`src/rtl/serial_adder.sv`:
```
// serial_adder: bit-serial ripple adder.
// One operand bit pair is consumed per clock, LSB first. The result
// accumulates in a right-shifting sum register, so after WIDTH shifts the
// first-computed bit sits at bit 0. A three-state FSM (IDLE/SHIFT/DONE)
// sequences the operation. busy and done are decoded from the registered state.
module serial_adder #(
    parameter int WIDTH = 8
) (
    input  logic             clk,
    input  logic             reset_n,
    input  logic             start,
    input  logic [WIDTH-1:0] a,
    input  logic [WIDTH-1:0] b,
    input  logic             cin,
    output logic             busy,
    output logic             done,
    output logic [WIDTH-1:0] sum,
    output logic             cout
);

    // Wide enough to hold WIDTH, so the count never wraps inside an operation.
    localparam int CW = $clog2(WIDTH + 1);

    typedef enum logic [1:0] {
        IDLE  = 2'd0,
        SHIFT = 2'd1,
        DONE  = 2'd2
    } state_t;

    state_t           state;
    state_t           state_next;

    logic [WIDTH-1:0] op_a;
    logic [WIDTH-1:0] op_b;
    logic             carry;
    logic [CW-1:0]    count;

    logic             accept;
    logic             last_bit;
    logic             sum_bit;
    logic             carry_next;

    // Per-bit full-adder slice and control decode
    always_comb begin
        accept     = start && (state != SHIFT);
        last_bit   = (state == SHIFT) && (count == CW'(WIDTH - 1));
        sum_bit    = op_a[0] ^ op_b[0] ^ carry;
        carry_next = (op_a[0] & op_b[0]) | (op_a[0] & carry) | (op_b[0] & carry);
    end

    // State register
    always_ff @(posedge clk or negedge reset_n) begin
        if (!reset_n) begin
            state <= IDLE;
        end else begin
            state <= state_next;
        end
    end

    // Next-state logic: DONE lasts exactly one cycle and may chain straight into SHIFT
    always_comb begin
        state_next = state;
        case (state)
            IDLE:    if (start) state_next = SHIFT;
            SHIFT:   if (last_bit) state_next = DONE;
            DONE:    state_next = start ? SHIFT : IDLE;
            default: state_next = IDLE;
        endcase
    end

    // Datapath: load on accept, otherwise shift one bit per SHIFT cycle
    always_ff @(posedge clk or negedge reset_n) begin
        if (!reset_n) begin
            op_a  <= '0;
            op_b  <= '0;
            carry <= 1'b0;
            count <= '0;
            sum   <= '0;
            cout  <= 1'b0;
        end else if (accept) begin
            op_a  <= a;
            op_b  <= b;
            carry <= cin;
            count <= '0;
        end else if (state == SHIFT) begin
            sum   <= {sum_bit, sum[WIDTH-1:1]};
            op_a  <= op_a >> 1;
            op_b  <= op_b >> 1;
            carry <= carry_next;
            count <= count + CW'(1);
            if (last_bit) begin
                cout <= carry_next;
            end
        end
    end

    // Status outputs decoded from registered state
    always_comb begin
        busy = (state == SHIFT);
        done = (state == DONE);
    end

endmodule
```
`config.mk`:
```
export PLATFORM = asap7
export DESIGN_NAME = serial_adder
export DESIGN_NICKNAME = d
export VERILOG_FILES = /design/src/rtl/serial_adder.sv
export SDC_FILE = /design/constraint.sdc
export NUM_CORES = 1
export LEC_CHECK = 0
export ABC_CLOCK_PERIOD_IN_PS = 710
export BUFFER_PORTS_ARGS = -buffer_cell BUFx2_ASAP7_75t_R
export CAP_MARGIN = 20
export CORE_UTILIZATION = 50
export CORNER = WC
export CTS_BUF_LIST = BUFx4_ASAP7_75t_R BUFx8_ASAP7_75t_R BUFx16f_ASAP7_75t_R
export DETAILED_ROUTE_END_ITERATION = 10
export PLACE_DENSITY = 0.73
export SLEW_MARGIN = 30
export SYNTH_ARGS = -nofsm -noshare
export SYNTH_HDL_FRONTEND = slang
export SYNTH_SLANG_ARGS = --single-unit
```
`constraint.sdc`:
```
# times in ps, capacitances in fF
create_clock -name clk -period 710 [get_ports clk]
set_input_delay 213 -clock clk [delete_from_list [all_inputs] [get_ports clk]]
set_output_delay 213 -clock clk [all_outputs]
set_load 1 [all_outputs]
```
# Yosys cells after proc, flatten, opt, wreduce, memory -nomap -nowiden
# Cells that the tools add are included.
[totals] out_inout_bits=11 inputBits=20 wordCells=41 regBits=32
[classes] addsub=1 muxes=12 bitwise=8 n_eq_ne=6 reduce_logical=7
[op_table] operator="$mux 8" n=4
[op_table] operator="$mux 4" n=2
[op_table] operator="$pmux 2 s3" n=1
[op_table] operator="$add 4x1->4 const B" n=1
[op_table] operator="$eq 4x3->1 const B" n=1
[op_table] operator="$mux 2" n=2
[op_table] operator="$ne 2x1->1 const B" n=2
[op_table] operator="$reduce_and 2->1" n=2
[op_table] operator="$and 1x1->1" n=3
[op_table] operator="$mux 1" n=3
[op_table] operator="$reduce_and 3->1" n=1
[op_table] operator="$eq 2x1->1 const B" n=1
[op_table] operator="$eq 2x2->1 const B" n=1
[op_table] operator="$logic_and 1x1->1" n=2
[op_table] operator="$logic_not 2->1" n=1
[op_table] operator="$ne 2x2->1 const B" n=1
[op_table] operator="$or 1x1->1" n=2
[op_table] operator="$reduce_bool 2->1" n=1
[op_table] operator="$xor 1x1->1" n=2
[op_table] operator="$not 1->1" n=1

# Longest topological paths before layout
# Gate-level depths: netlist (run 1).
[logic_depth] depth_word=5 depth_mapped=5 depth_no_buf=5

# Worst setup path before layout (run 1)
# No wires, ideal clock.
[synth_path] path_type="register -> register" startpoint="register op_b[0]" endpoint="register sum[7]" arrival_time_ps=394.0 stages_incl_launch_ff=5 slack_ps=278.9 cell_sequence="DFFASRHQNx1 > INVx1 > FAx1 > AND3x1 > AOI21x1"
[synth_via] elab_chain_len=2
[synth_rtl] element="start, declared" line_no="34" text="logic [WIDTH-1:0] op_b;"
[synth_rtl] element="start signal, assigned" line_no="88" text="op_b <= op_b >> 1;"
[synth_rtl] element="$xor 1x1->1 (2 in a row)" line_no="47" text="sum_bit = op_a[0] ^ op_b[0] ^ carry;"
[synth_rtl] element="end signal, assigned" line_no="86" text="sum <= {sum_bit, sum[WIDTH-1:1]};"
[synth_rtl] element="end, declared" line_no="17" text="output logic [WIDTH-1:0] sum,"
# No other way between the ends.
# A chain may end at the register's enable or synchronous reset.

# Worst setup path after layout (run 1)
[layout_path] startpoint="register state[0]" endpoint="output port busy"
[layout_via] elab_chain_len=1
[layout_rtl] element="start, declared" line_no="30" text="state_t state;"
[layout_rtl] element="start signal, assigned" line_no="56" text="state <= state_next;"
[layout_rtl] element="$eq 2x1->1" line_no="99" text="busy = (state == SHIFT);"
[layout_rtl] element="end, declared" line_no="15" text="output logic busy,"
# No other way between the ends.

==> run summary, run 1 <==
status - complete, no violations
R2R depth - 4
P per Cell Area - 7340 nW/um^2
CTS HTree Levels - 2
GRT overflow - 0
Ports - 31
dpl hpwl - 289 um
M4 Track Usage GR - 2.73%
Die Area - 83.3 sq um
share of post-route cells with drive strength above 1 - 33.5%
CTS Sinks - 32
Worst Setup SP - state[0]
post-CTS sizing - 0
initial drt markers - 52
die width - 9.13 um
# port buffers - 30
Syn. warnings - 1
Core Box Area - 49.7 sq um
XOR/XNOR Fraction of Synth Area - 0.689%
main combinational cell family by area after synthesis - compound AO/OA/AOI/OAI gates
WL per Instance - 1.50 um
M3 Usage GRT - 12.9%
largest net degree at the start of global routing - 33
Post-DRT Antenna Nets - 0
Root Buffer - BUFx4
Vias/cell - 6.15
routability cong. - 0.520
post-route setup TNS - 0 ps
CTS tree - done
crit share post-route - 88.1%
global-route wire length before repair - 717 um
post-synthesis sequential area ratio - 47.8%
VDD IR max - 1.45 mV
final hold violations - 0
Pleak - 0.260 uW
number of global-route vias before repair - 1634
Area Growth Syn to Fin - 19.7%
asr flop ratio synth - 100%
Multi-input gate area - 9.61 sq um
fillers - 288
critical path endpoint category - output port
CTS hold repair buffers - 0
clock skew - 3.88 ps
final net count - 248
Most used DFF post-synth - DFFASRHQNx1
final setup fails - 0
worst-margin pin slew - 150 ps
commonest non-fill, non-tap cells in the layout - DFFASRHQNx1, TIEHIx1, BUFx2
RR Endpoint - op_a[7]
Die Y - 9.13 um
Area contributors post-synth - DFFASRHQNx1, OA21x2, AO221x1
post-synth top area share - 47.8%
max-capacitance violation count - 0
WHS Endpoint - sum[7]
Max-slew headroom - 53.1%
post-synth top area cell - DFFASRHQNx1
Mean Syn Cell Area - 0.151 sq um
FF+latch count, synth - 32
M2 usage - 14.4%
Starting Density - 51.1%
Max Freq - 1600 MHz
R2R Setup Slk - 265 ps
Hold Path Cell Cnt - 1
post-synthesis adder-cell area fraction - 0.804%
total power - 223 uW
drt drc - 0
Max Fanout on Critical Path - 23
data arrival time of the worst path - 412 ps
register area - 12.1 sq um
clk slew on worst S/H paths - 29 ps
Slew Viols, Final - 0
Worst Path Required - 497 ps
simple-gate share of the synthesized area - 12.7%
GRT Util Overall - 6.67%
Synth cell types - 33
Mapped Cells - 168
worst setup path class - reg -> out
Post-Route WL - 419 um
deepest clock path buffer count - 2
Tmin final - 625 ps
GRT Max-Usage Layer - M2
Compound-Gate Fraction of Synth Area - 23.6%
Row Count - 26
Antenna Cells - 0
RSZ-0062 raised after global routing - no
startpoint type of the worst setup path - register
Clock Latency Late Sink - 77 ps
Pre-antenna DRT Iters - 2
worst hold path startpoint - sum[7]
worst r2r src - state[0]
synthesized area - 25.4 sq um
Post-CTS Setup Bufs - 0
via count - 1717
worst min-delay path class - reg -> reg
TritonCTS buffer count - 5
state kept, by name, summed over array words and instances, names as in the netlist:
register / flops
op_a: 8
op_b: 8
carry: 1
sum: 8
cout: 1
state: 2
count: 4
worst max-delay path by stage:
stage                   to  slack, ps
finish                busy         85
global route          busy         64
CTS                   busy         85
floorplan           sum[7]        279
global placement      busy        177
detailed placement    busy        175
area by class of cell:
cell class	instances	share of cell area, %
tap	52	4.99
sequential	32	39.9
tie	32	4.60
inverter	35	7.00
clock buffer	7	2.83
timing repair buffer	35	9.11
multi-input combinational	86	31.6
cells by family (layout without fill, tap and decap cells):
group                      Yosys count  count (layout)
xor gates and xnor gates             1               1
adders and majority gates            1               1
DFF                                 32              32
buffers and inverters               49              77
and+or+nand+nor                     35              35
other                                1              32
AOI/OAI and AO/OA                   49              49
per-layer routing:
| metal | wire [um] | vias to the layer above |
|---|---|---|
| M1 | - | 640 |
| M2 | 163 | 965 |
| M3 | 206 | 91 |
| M4 | 33 | 21 |
| M5 | 16 | 0 |
| M6 | 0 | 0 |
| M7 | 0 | - |
synthesized netlist by cell type, types with 2 or more instances:
cell type    count
BUFx3            4
OR3x1            8
INVx1           31
NAND2x1          3
BUFx2            6
AO21x1           2
AO221x1         15
AND3x1           2
DFFASRHQNx1     32
BUFx6f           3
NOR2x1          16
AOI21x1          2
OA211x2          2
OA21x2          23
through the flow:
| step | utilization [%] | cells | worst slack (ps) | hold WS, ps | cell area (sq um) |
|---|---|---|---|---|---|
| after floorplan | - | 199 | 279 | 80.9 | 26.8 |
| after detailed placement | 59.5 | 272 | 175 | 85.2 | 29.5 |
| final | 61.2 | 279 | 84.8 | 84.1 | 30.4 |
| after global routing | 61.2 | 279 | 64.5 | 89.9 | 30.4 |
| after CTS | 61.2 | 279 | 85.3 | 84.9 | 30.4 |
| after global placement | 58.8 | 270 | 177 | 84.2 | 29.2 |
critical path: stages (launching register included):
cell         delay [ps]
DFFASRHQNx1         141
INVx3                70
NAND2x1              56
INVx4                30
BUFx2                36
report_power, final:
group | switching, uW | leakage [uW] | internal, uW
logic | 47.2 | 0.165 | 56.8
clock network | 13.3 | 0.0149 | 17.3
registers | 16.3 | 0.0805 | 72.0
total | 76.9 | 0.260 | 146
Power figures use the tool's default switching activity.
==> run 2, diff against run 1 <==
--- a/config.mk
+++ b/config.mk
@@ -14,5 +14,5 @@
 export DETAILED_ROUTE_END_ITERATION = 10
 export PLACE_DENSITY = 0.73
-export SLEW_MARGIN = 30
+export SLEW_MARGIN = 20
 export SYNTH_ARGS = -nofsm -noshare
 export SYNTH_HDL_FRONTEND = slang
==> constraint.sdc (replaced) <==
# times in ps, capacitances in fF
create_clock -name clk -period 710 [get_ports clk]
set_input_delay 35.5 -clock clk [delete_from_list [all_inputs] [get_ports clk]]
set_output_delay 35.5 -clock clk [all_outputs]
set_load 1 [all_outputs]
==> run 2 against run 1 <==
- utilization is 0.21 points lower
- wire length is 2.6% lower
- flip-flop and latch count stayed put
- count of clock-buffer cells in the layout is 1 higher
- via count is 2.0% lower
- clock skew is 0.74 ps higher
- highest routed layer unchanged
==> run summary, run 2 (same netlist as run 1, synthesis figures left out) <==
status - complete, no violations (unchanged)
Post-Route WL - 408 um (was 419 um)
RR Endpoint - op_b[0] (was op_a[7])
R2R Setup Slk - 296 ps (was 265 ps)
Ports - 31 (unchanged)
clock skew - 4.62 ps (was 3.88 ps)
Clock power frac - 13.6% (was 13.7%)
initial drt markers - 41 (was 52)
Area Growth Syn to Fin - 19.3% (was 19.7%)
Worst Path Required - 675 ps (was 497 ps)
GRT overflow - 0 (unchanged)
CTS Sinks - 32 (unchanged)
Max-slew headroom - 27.3% (was 53.1%)
commonest non-fill, non-tap cells in the layout - BUFx2, DFFASRHQNx1, TIEHIx1 (was DFFASRHQNx1, TIEHIx1, BUFx2)
most common cell after layout, fill and taps aside - BUFx2
Pint - 148 uW (was 146 uW)
placed cells - 269 (was 272)
WL per Instance - 1.46 um (was 1.50 um)
via count - 1682 (was 1717)
global-route wire length before repair - 678 um (was 717 um)
Die Y - 9.13 um (unchanged)
Die Area - 83.3 sq um (unchanged)
final setup fails - 0 (unchanged)
worst setup path class - reg -> out (unchanged)
Clock Latency Late Sink - 77 ps (about the same)
Pre-antenna DRT Iters - 2 (unchanged)
WHS Endpoint - op_b[5] (was sum[7])
CTS tree - done (unchanged)
post-route insts no fill - 280 (was 279)
Largest regs - op_a (8), op_b (8), sum (8) (unchanged)
post-route setup TNS - 0 ps (unchanged)
die width - 9.13 um (unchanged)
dpl hpwl - 280 um (was 289 um)
Antenna Cells - 0 (unchanged)
Max Freq - 2090 MHz (was 1600 MHz)
worst-margin pin slew - 232 ps (was 150 ps)
final net count - 248 (unchanged)
number of global-route vias before repair - 1582 (was 1634)
crit share post-route - 67.5% (was 88.1%)
Max Fanout on Critical Path - 23 (unchanged)
max-capacitance violation count - 0 (unchanged)
Hold Path Cell Cnt - 3 (was 1)
Root Buffer - BUFx4 (unchanged)
net switching power - 77.2 uW (was 76.9 uW)
R2R depth - 4 (unchanged)
post-CTS sizing - 0 (unchanged)
Tmin final - 480 ps (was 625 ps)
startpoint type of the worst setup path - register (unchanged)
Starting Density - 51.1% (unchanged)
Slew Viols, Final - 0 (unchanged)
worst r2r src - state[0] (unchanged)
# port buffers - 30 (unchanged)
Post-DRT Antenna Nets - 0 (unchanged)
TritonCTS buffer count - 5 (unchanged)
worst min-delay path class - in -> reg (was reg -> reg)
critical path endpoint category - output port (unchanged)
final hold violations - 0 (unchanged)
data arrival time of the worst path - 444 ps (was 412 ps)
VDD IR max - 1.46 mV (was 1.45 mV)
routability cong. - 0.508 (was 0.520)
largest net degree at the start of global routing - 38 (was 33)
Comb pwr share - 47.5% (was 46.6%)
Pleak - 0.257 uW (was 0.260 uW)
CTS hold repair buffers - 1 (was 0)
Vias/cell - 6.01 (was 6.15)
worst hold path startpoint - b[5] (was sum[7])
Row Count - 26 (unchanged)
sequential share of power - 39.0% (was 39.6%)
P per Cell Area - 7440 nW/um^2 (was 7340 nW/um^2)
share of post-route cells with drive strength above 1 - 33.8% (was 33.5%)
Switching Fraction - 34.2% (was 34.4%)
RSZ-0062 raised after global routing - no (unchanged)
Post-CTS Setup Bufs - 0 (unchanged)
clk slew on worst S/H paths - 30 ps (was 29 ps)
deepest clock path buffer count - 2 (unchanged)
drt drc - 0 (unchanged)
Core Box Area - 49.7 sq um (unchanged)
GRT Util Overall - 6.21% (was 6.67%)
CTS HTree Levels - 2 (unchanged)
run 2: changes by cell type in the layout (fill, tap and decap cells not counted), sizes merged:
cell / delta
BUF: +1
run 2: final cells by class:
type / instances / area (sq um)
well taps: 52 / 1.52
multi-input cells: 86 / 9.61
tie cells: 32 / 1.40
inverters: 35 / 2.13
clock buffers: 8 / 0.889
flip-flops and latches: 32 / 12.1
repair buffers: 35 / 2.64
fillers: 294 / 19.3
run 2: worst max path at each step:
stage,from,end
after floorplan,op_b[0],sum[7]
after global placement,state[0],busy
after detailed placement,state[0],busy
after CTS,state[0],busy
after global routing,state[0],busy
final,state[0],busy
run 2: critical path, stage by stage, from the launching register on:
cell	delay, ps
DFFASRHQNx1	140
INVx3	70
NAND2x1	80
INVx4	36
BUFx2	39
run 2: per-layer routing:
| layer | GRT usage (%) | wire length [um] | vias up |
|---|---|---|---|
| M1 | - | - | 641 |
| M2 | 13.2 | 153 | 932 |
| M3 | 12.3 | 205 | 90 |
| M4 | 2.63 | 35 | 19 |
| M5 | 2.25 | 14 | 0 |
| M6 | 0 | 0 | 0 |
| M7 | 0 | 0 | - |
run 2: through the flow:
step	worst slack (ps)	hold WS (ps)	area [sq um]	utilization [%]	total power [uW]
final	230	13.6	30.3	61.0	225
after global routing	212	9.91	30.3	61.0	234
after CTS	148	11.1	30.1	60.6	224
after detailed placement	235	85.5	29.1	58.6	193
after global placement	240	83.1	29.1	58.6	192
after floorplan	279	7.25	26.8	-	185
run 2: power groups by stage:
| stage | sequential, uW | clock, uW | combinational [uW] |
|---|---|---|---|
| floorplan | 86.0 | 0 | 98.5 |
| global placement | 88.5 | 0 | 103 |
| detailed placement | 88.6 | 0 | 105 |
| CTS | 87.8 | 31.2 | 105 |
| global route | 89.1 | 32.5 | 112 |
| finish | 87.8 | 30.6 | 107 |
==> run 3, diff against run 2 <==
Settings changed: ABC_CLOCK_PERIOD_IN_PS 710 to 390, PLACE_DENSITY 0.73 to 0.76.
Clock period 710 ps to 390 ps, I/O delays scaled along.
==> run 3 against run 2 <==
- non-clock buffer count grew 18
- combinational power grew 88%
- global-route usage grew 0.60 points
- clock power grew 50%
- highest routed layer unchanged
- critical endpoint is now done
- largest cell class unchanged
- setup slack lost 210 ps
- sequential power grew 80%
- final cell count grew 6.1%
- critical path depth is the same
==> run summary, run 3 (same netlist as run 1, synthesis figures left out) <==
data arrival time of the worst path - 348 ps (was 444 ps)
max incr delay on CP - 93 ps (was 140 ps)
final setup fails - 0 (unchanged)
Die Y - 9.13 um (unchanged)
CTS HTree Levels - 2 (unchanged)
deepest clock path buffer count - 2 (unchanged)
initial drt markers - 74 (was 41)
Ports - 31 (unchanged)
Setup WS pre-CTS - 55.4 ps (was 235 ps)
die width - 9.13 um (unchanged)
CP max-delay cell - DFFASRHQNx1 (unchanged)
Die Area - 83.3 sq um (unchanged)
Core Box Area - 49.7 sq um (unchanged)
max-capacitance violation count - 0 (unchanged)
startpoint type of the worst setup path - register (unchanged)
Hold Slack - 3.11 ps (was 13.6 ps)
crit share post-route - 94.1%
routability cong. - 0.542 (was 0.508)
P per Cell Area - 12800 nW/um^2 (was 7440 nW/um^2)
final instance area - 31.5 sq um (was 30.3 sq um)
TritonCTS buffer count - 5 (unchanged)
CP cell instances - BUFx3, INVx2, AND2x2, BUFx2 (was INVx3, NAND2x1, INVx4, BUFx2)
Starting Density - 51.1% (unchanged)
global-route wire length before repair - 735 um (was 678 um)
GRT Util Overall - 6.81% (was 6.21%)
Clock Latency Late Sink - 76 ps (was 77 ps)
CTS tree - done (unchanged)
post-route setup TNS - 0 ps (unchanged)
most common cell after layout, fill and taps aside - BUFx2 (unchanged)
number of global-route vias before repair - 1688 (was 1582)
drt drc - 0 (unchanged)
worst min-delay path class - in -> async (was in -> reg)
Post-Route WL - 436 um (was 408 um)
Post-DRT Antenna Nets - 0 (unchanged)
Pre-antenna DRT Iters - 5 (was 2)
Largest regs - op_a (8), op_b (8), sum (8) (unchanged)
worst-margin pin slew - 213 ps (was 232 ps)
status - complete, no violations (unchanged)
WL per Instance - 1.47 um (was 1.46 um)
Max Fanout on Critical Path - 23 (unchanged)
GRT overflow - 0 (unchanged)
# port buffers - 30 (unchanged)
clock skew - 3.84 ps (was 4.62 ps)
final hold violations - 0 (unchanged)
Area Growth Syn to Fin - 24.1% (was 19.3%)
Tmin final - 367 ps
CTS Sinks - 32 (unchanged)
Pleak - 0.273 uW (was 0.257 uW)
Vias/cell - 6.04 (was 6.01)
Max-slew headroom - 33.3% (was 27.3%)
fillers - 271 (was 294)
Max Freq - 2720 MHz
Row Count - 26 (unchanged)
final worst slack - 23.0 ps (was 230 ps)
placed cell areas - 29.7 sq um (was 29.1 sq um)
Multi-input gate area - 9.61 sq um (unchanged)
worst setup path class - reg -> out (unchanged)
Antenna Cells - 0 (unchanged)
Root Buffer - BUFx4 (unchanged)
clk slew on worst S/H paths - 29 ps (was 30 ps)
dpl hpwl - 309 um (was 280 um)
Slew Viols, Final - 0 (unchanged)
Worst Path Required - 371 ps (was 675 ps)
critical path endpoint category - output port (unchanged)
VDD IR max - 3.30 mV (was 1.46 mV)
final net count - 266 (was 248)
RSZ-0062 raised after global routing - no (unchanged)
register area - 12.1 sq um (unchanged)
via count - 1794 (was 1682)
commonest non-fill, non-tap cells in the layout - BUFx2, DFFASRHQNx1, TIEHIx1 (unchanged)
largest net degree at the start of global routing - 33 (was 38)
share of post-route cells with drive strength above 1 - 38.4% (was 33.8%)
run 3: cell type report:
cell class	count	share of cell area, %
inverters	35	6.76
multi-input cells	86	30.5
tie cells	32	4.44
clock buffers	6	1.94
well taps	52	4.81
flip-flops and latches	32	38.5
clock inverters	1	0.185
repair buffers	53	12.9
run 3: power by group:
group	internal, uW	switching, uW
Combinational	108	92.3
Sequential	131	26.7
Clock	22.1	23.7
run 3: per-layer routing:
metal | GRT usage [%] | wire, um | up-vias
M1 | - | - | 676
M2 | 15.8 | 172 | 991
M3 | 12.4 | 203 | 102
M4 | 2.35 | 39 | 25
M5 | 3.05 | 22 | 0
M6 | 0 | 0 | 0
M7 | 0 | 0 | -
run 3: final timing paths:
path	from	endpoint	slack, ps	depth (start not counted)
setup / recovery	state[1]	done	23	4
hold / removal	reset_n	op_a[3]	3	2
setup reg to reg	op_a[0]	cout	53	6
hold reg to reg	sum[7]	sum[7]	89	1
max in group asynchronous	reset_n	op_b[6]	341	2
min in group clk	a[7]	op_a[7]	14	4
run 3: repair_timing:
| item | 4_1_cts | 5_1_grt |
|---|---|---|
| endpoints found under the hold margin | 46 | 1 |
| hold buffers | 15 | 1 |
| setup buffers | 0 | 0 |
| setup endpoints to repair | 1 | 0 |
| resized for setup | 1 | 0 |
run 3: critical path: cells and delay by family, from the launching register on:
family | cells | cell delay [ps]
buffers and inverters | 3 | 136
DFF | 1 | 93
and+or+nand+nor | 1 | 40
run 3: stage by stage:
step	utilization (%)	total power, uW	instances
after CTS	63.3	406	296
after global placement	59.7	355	274
after floorplan	-	336	199
final	63.4	405	297
after detailed placement	59.7	358	274
after global routing	63.4	420	297
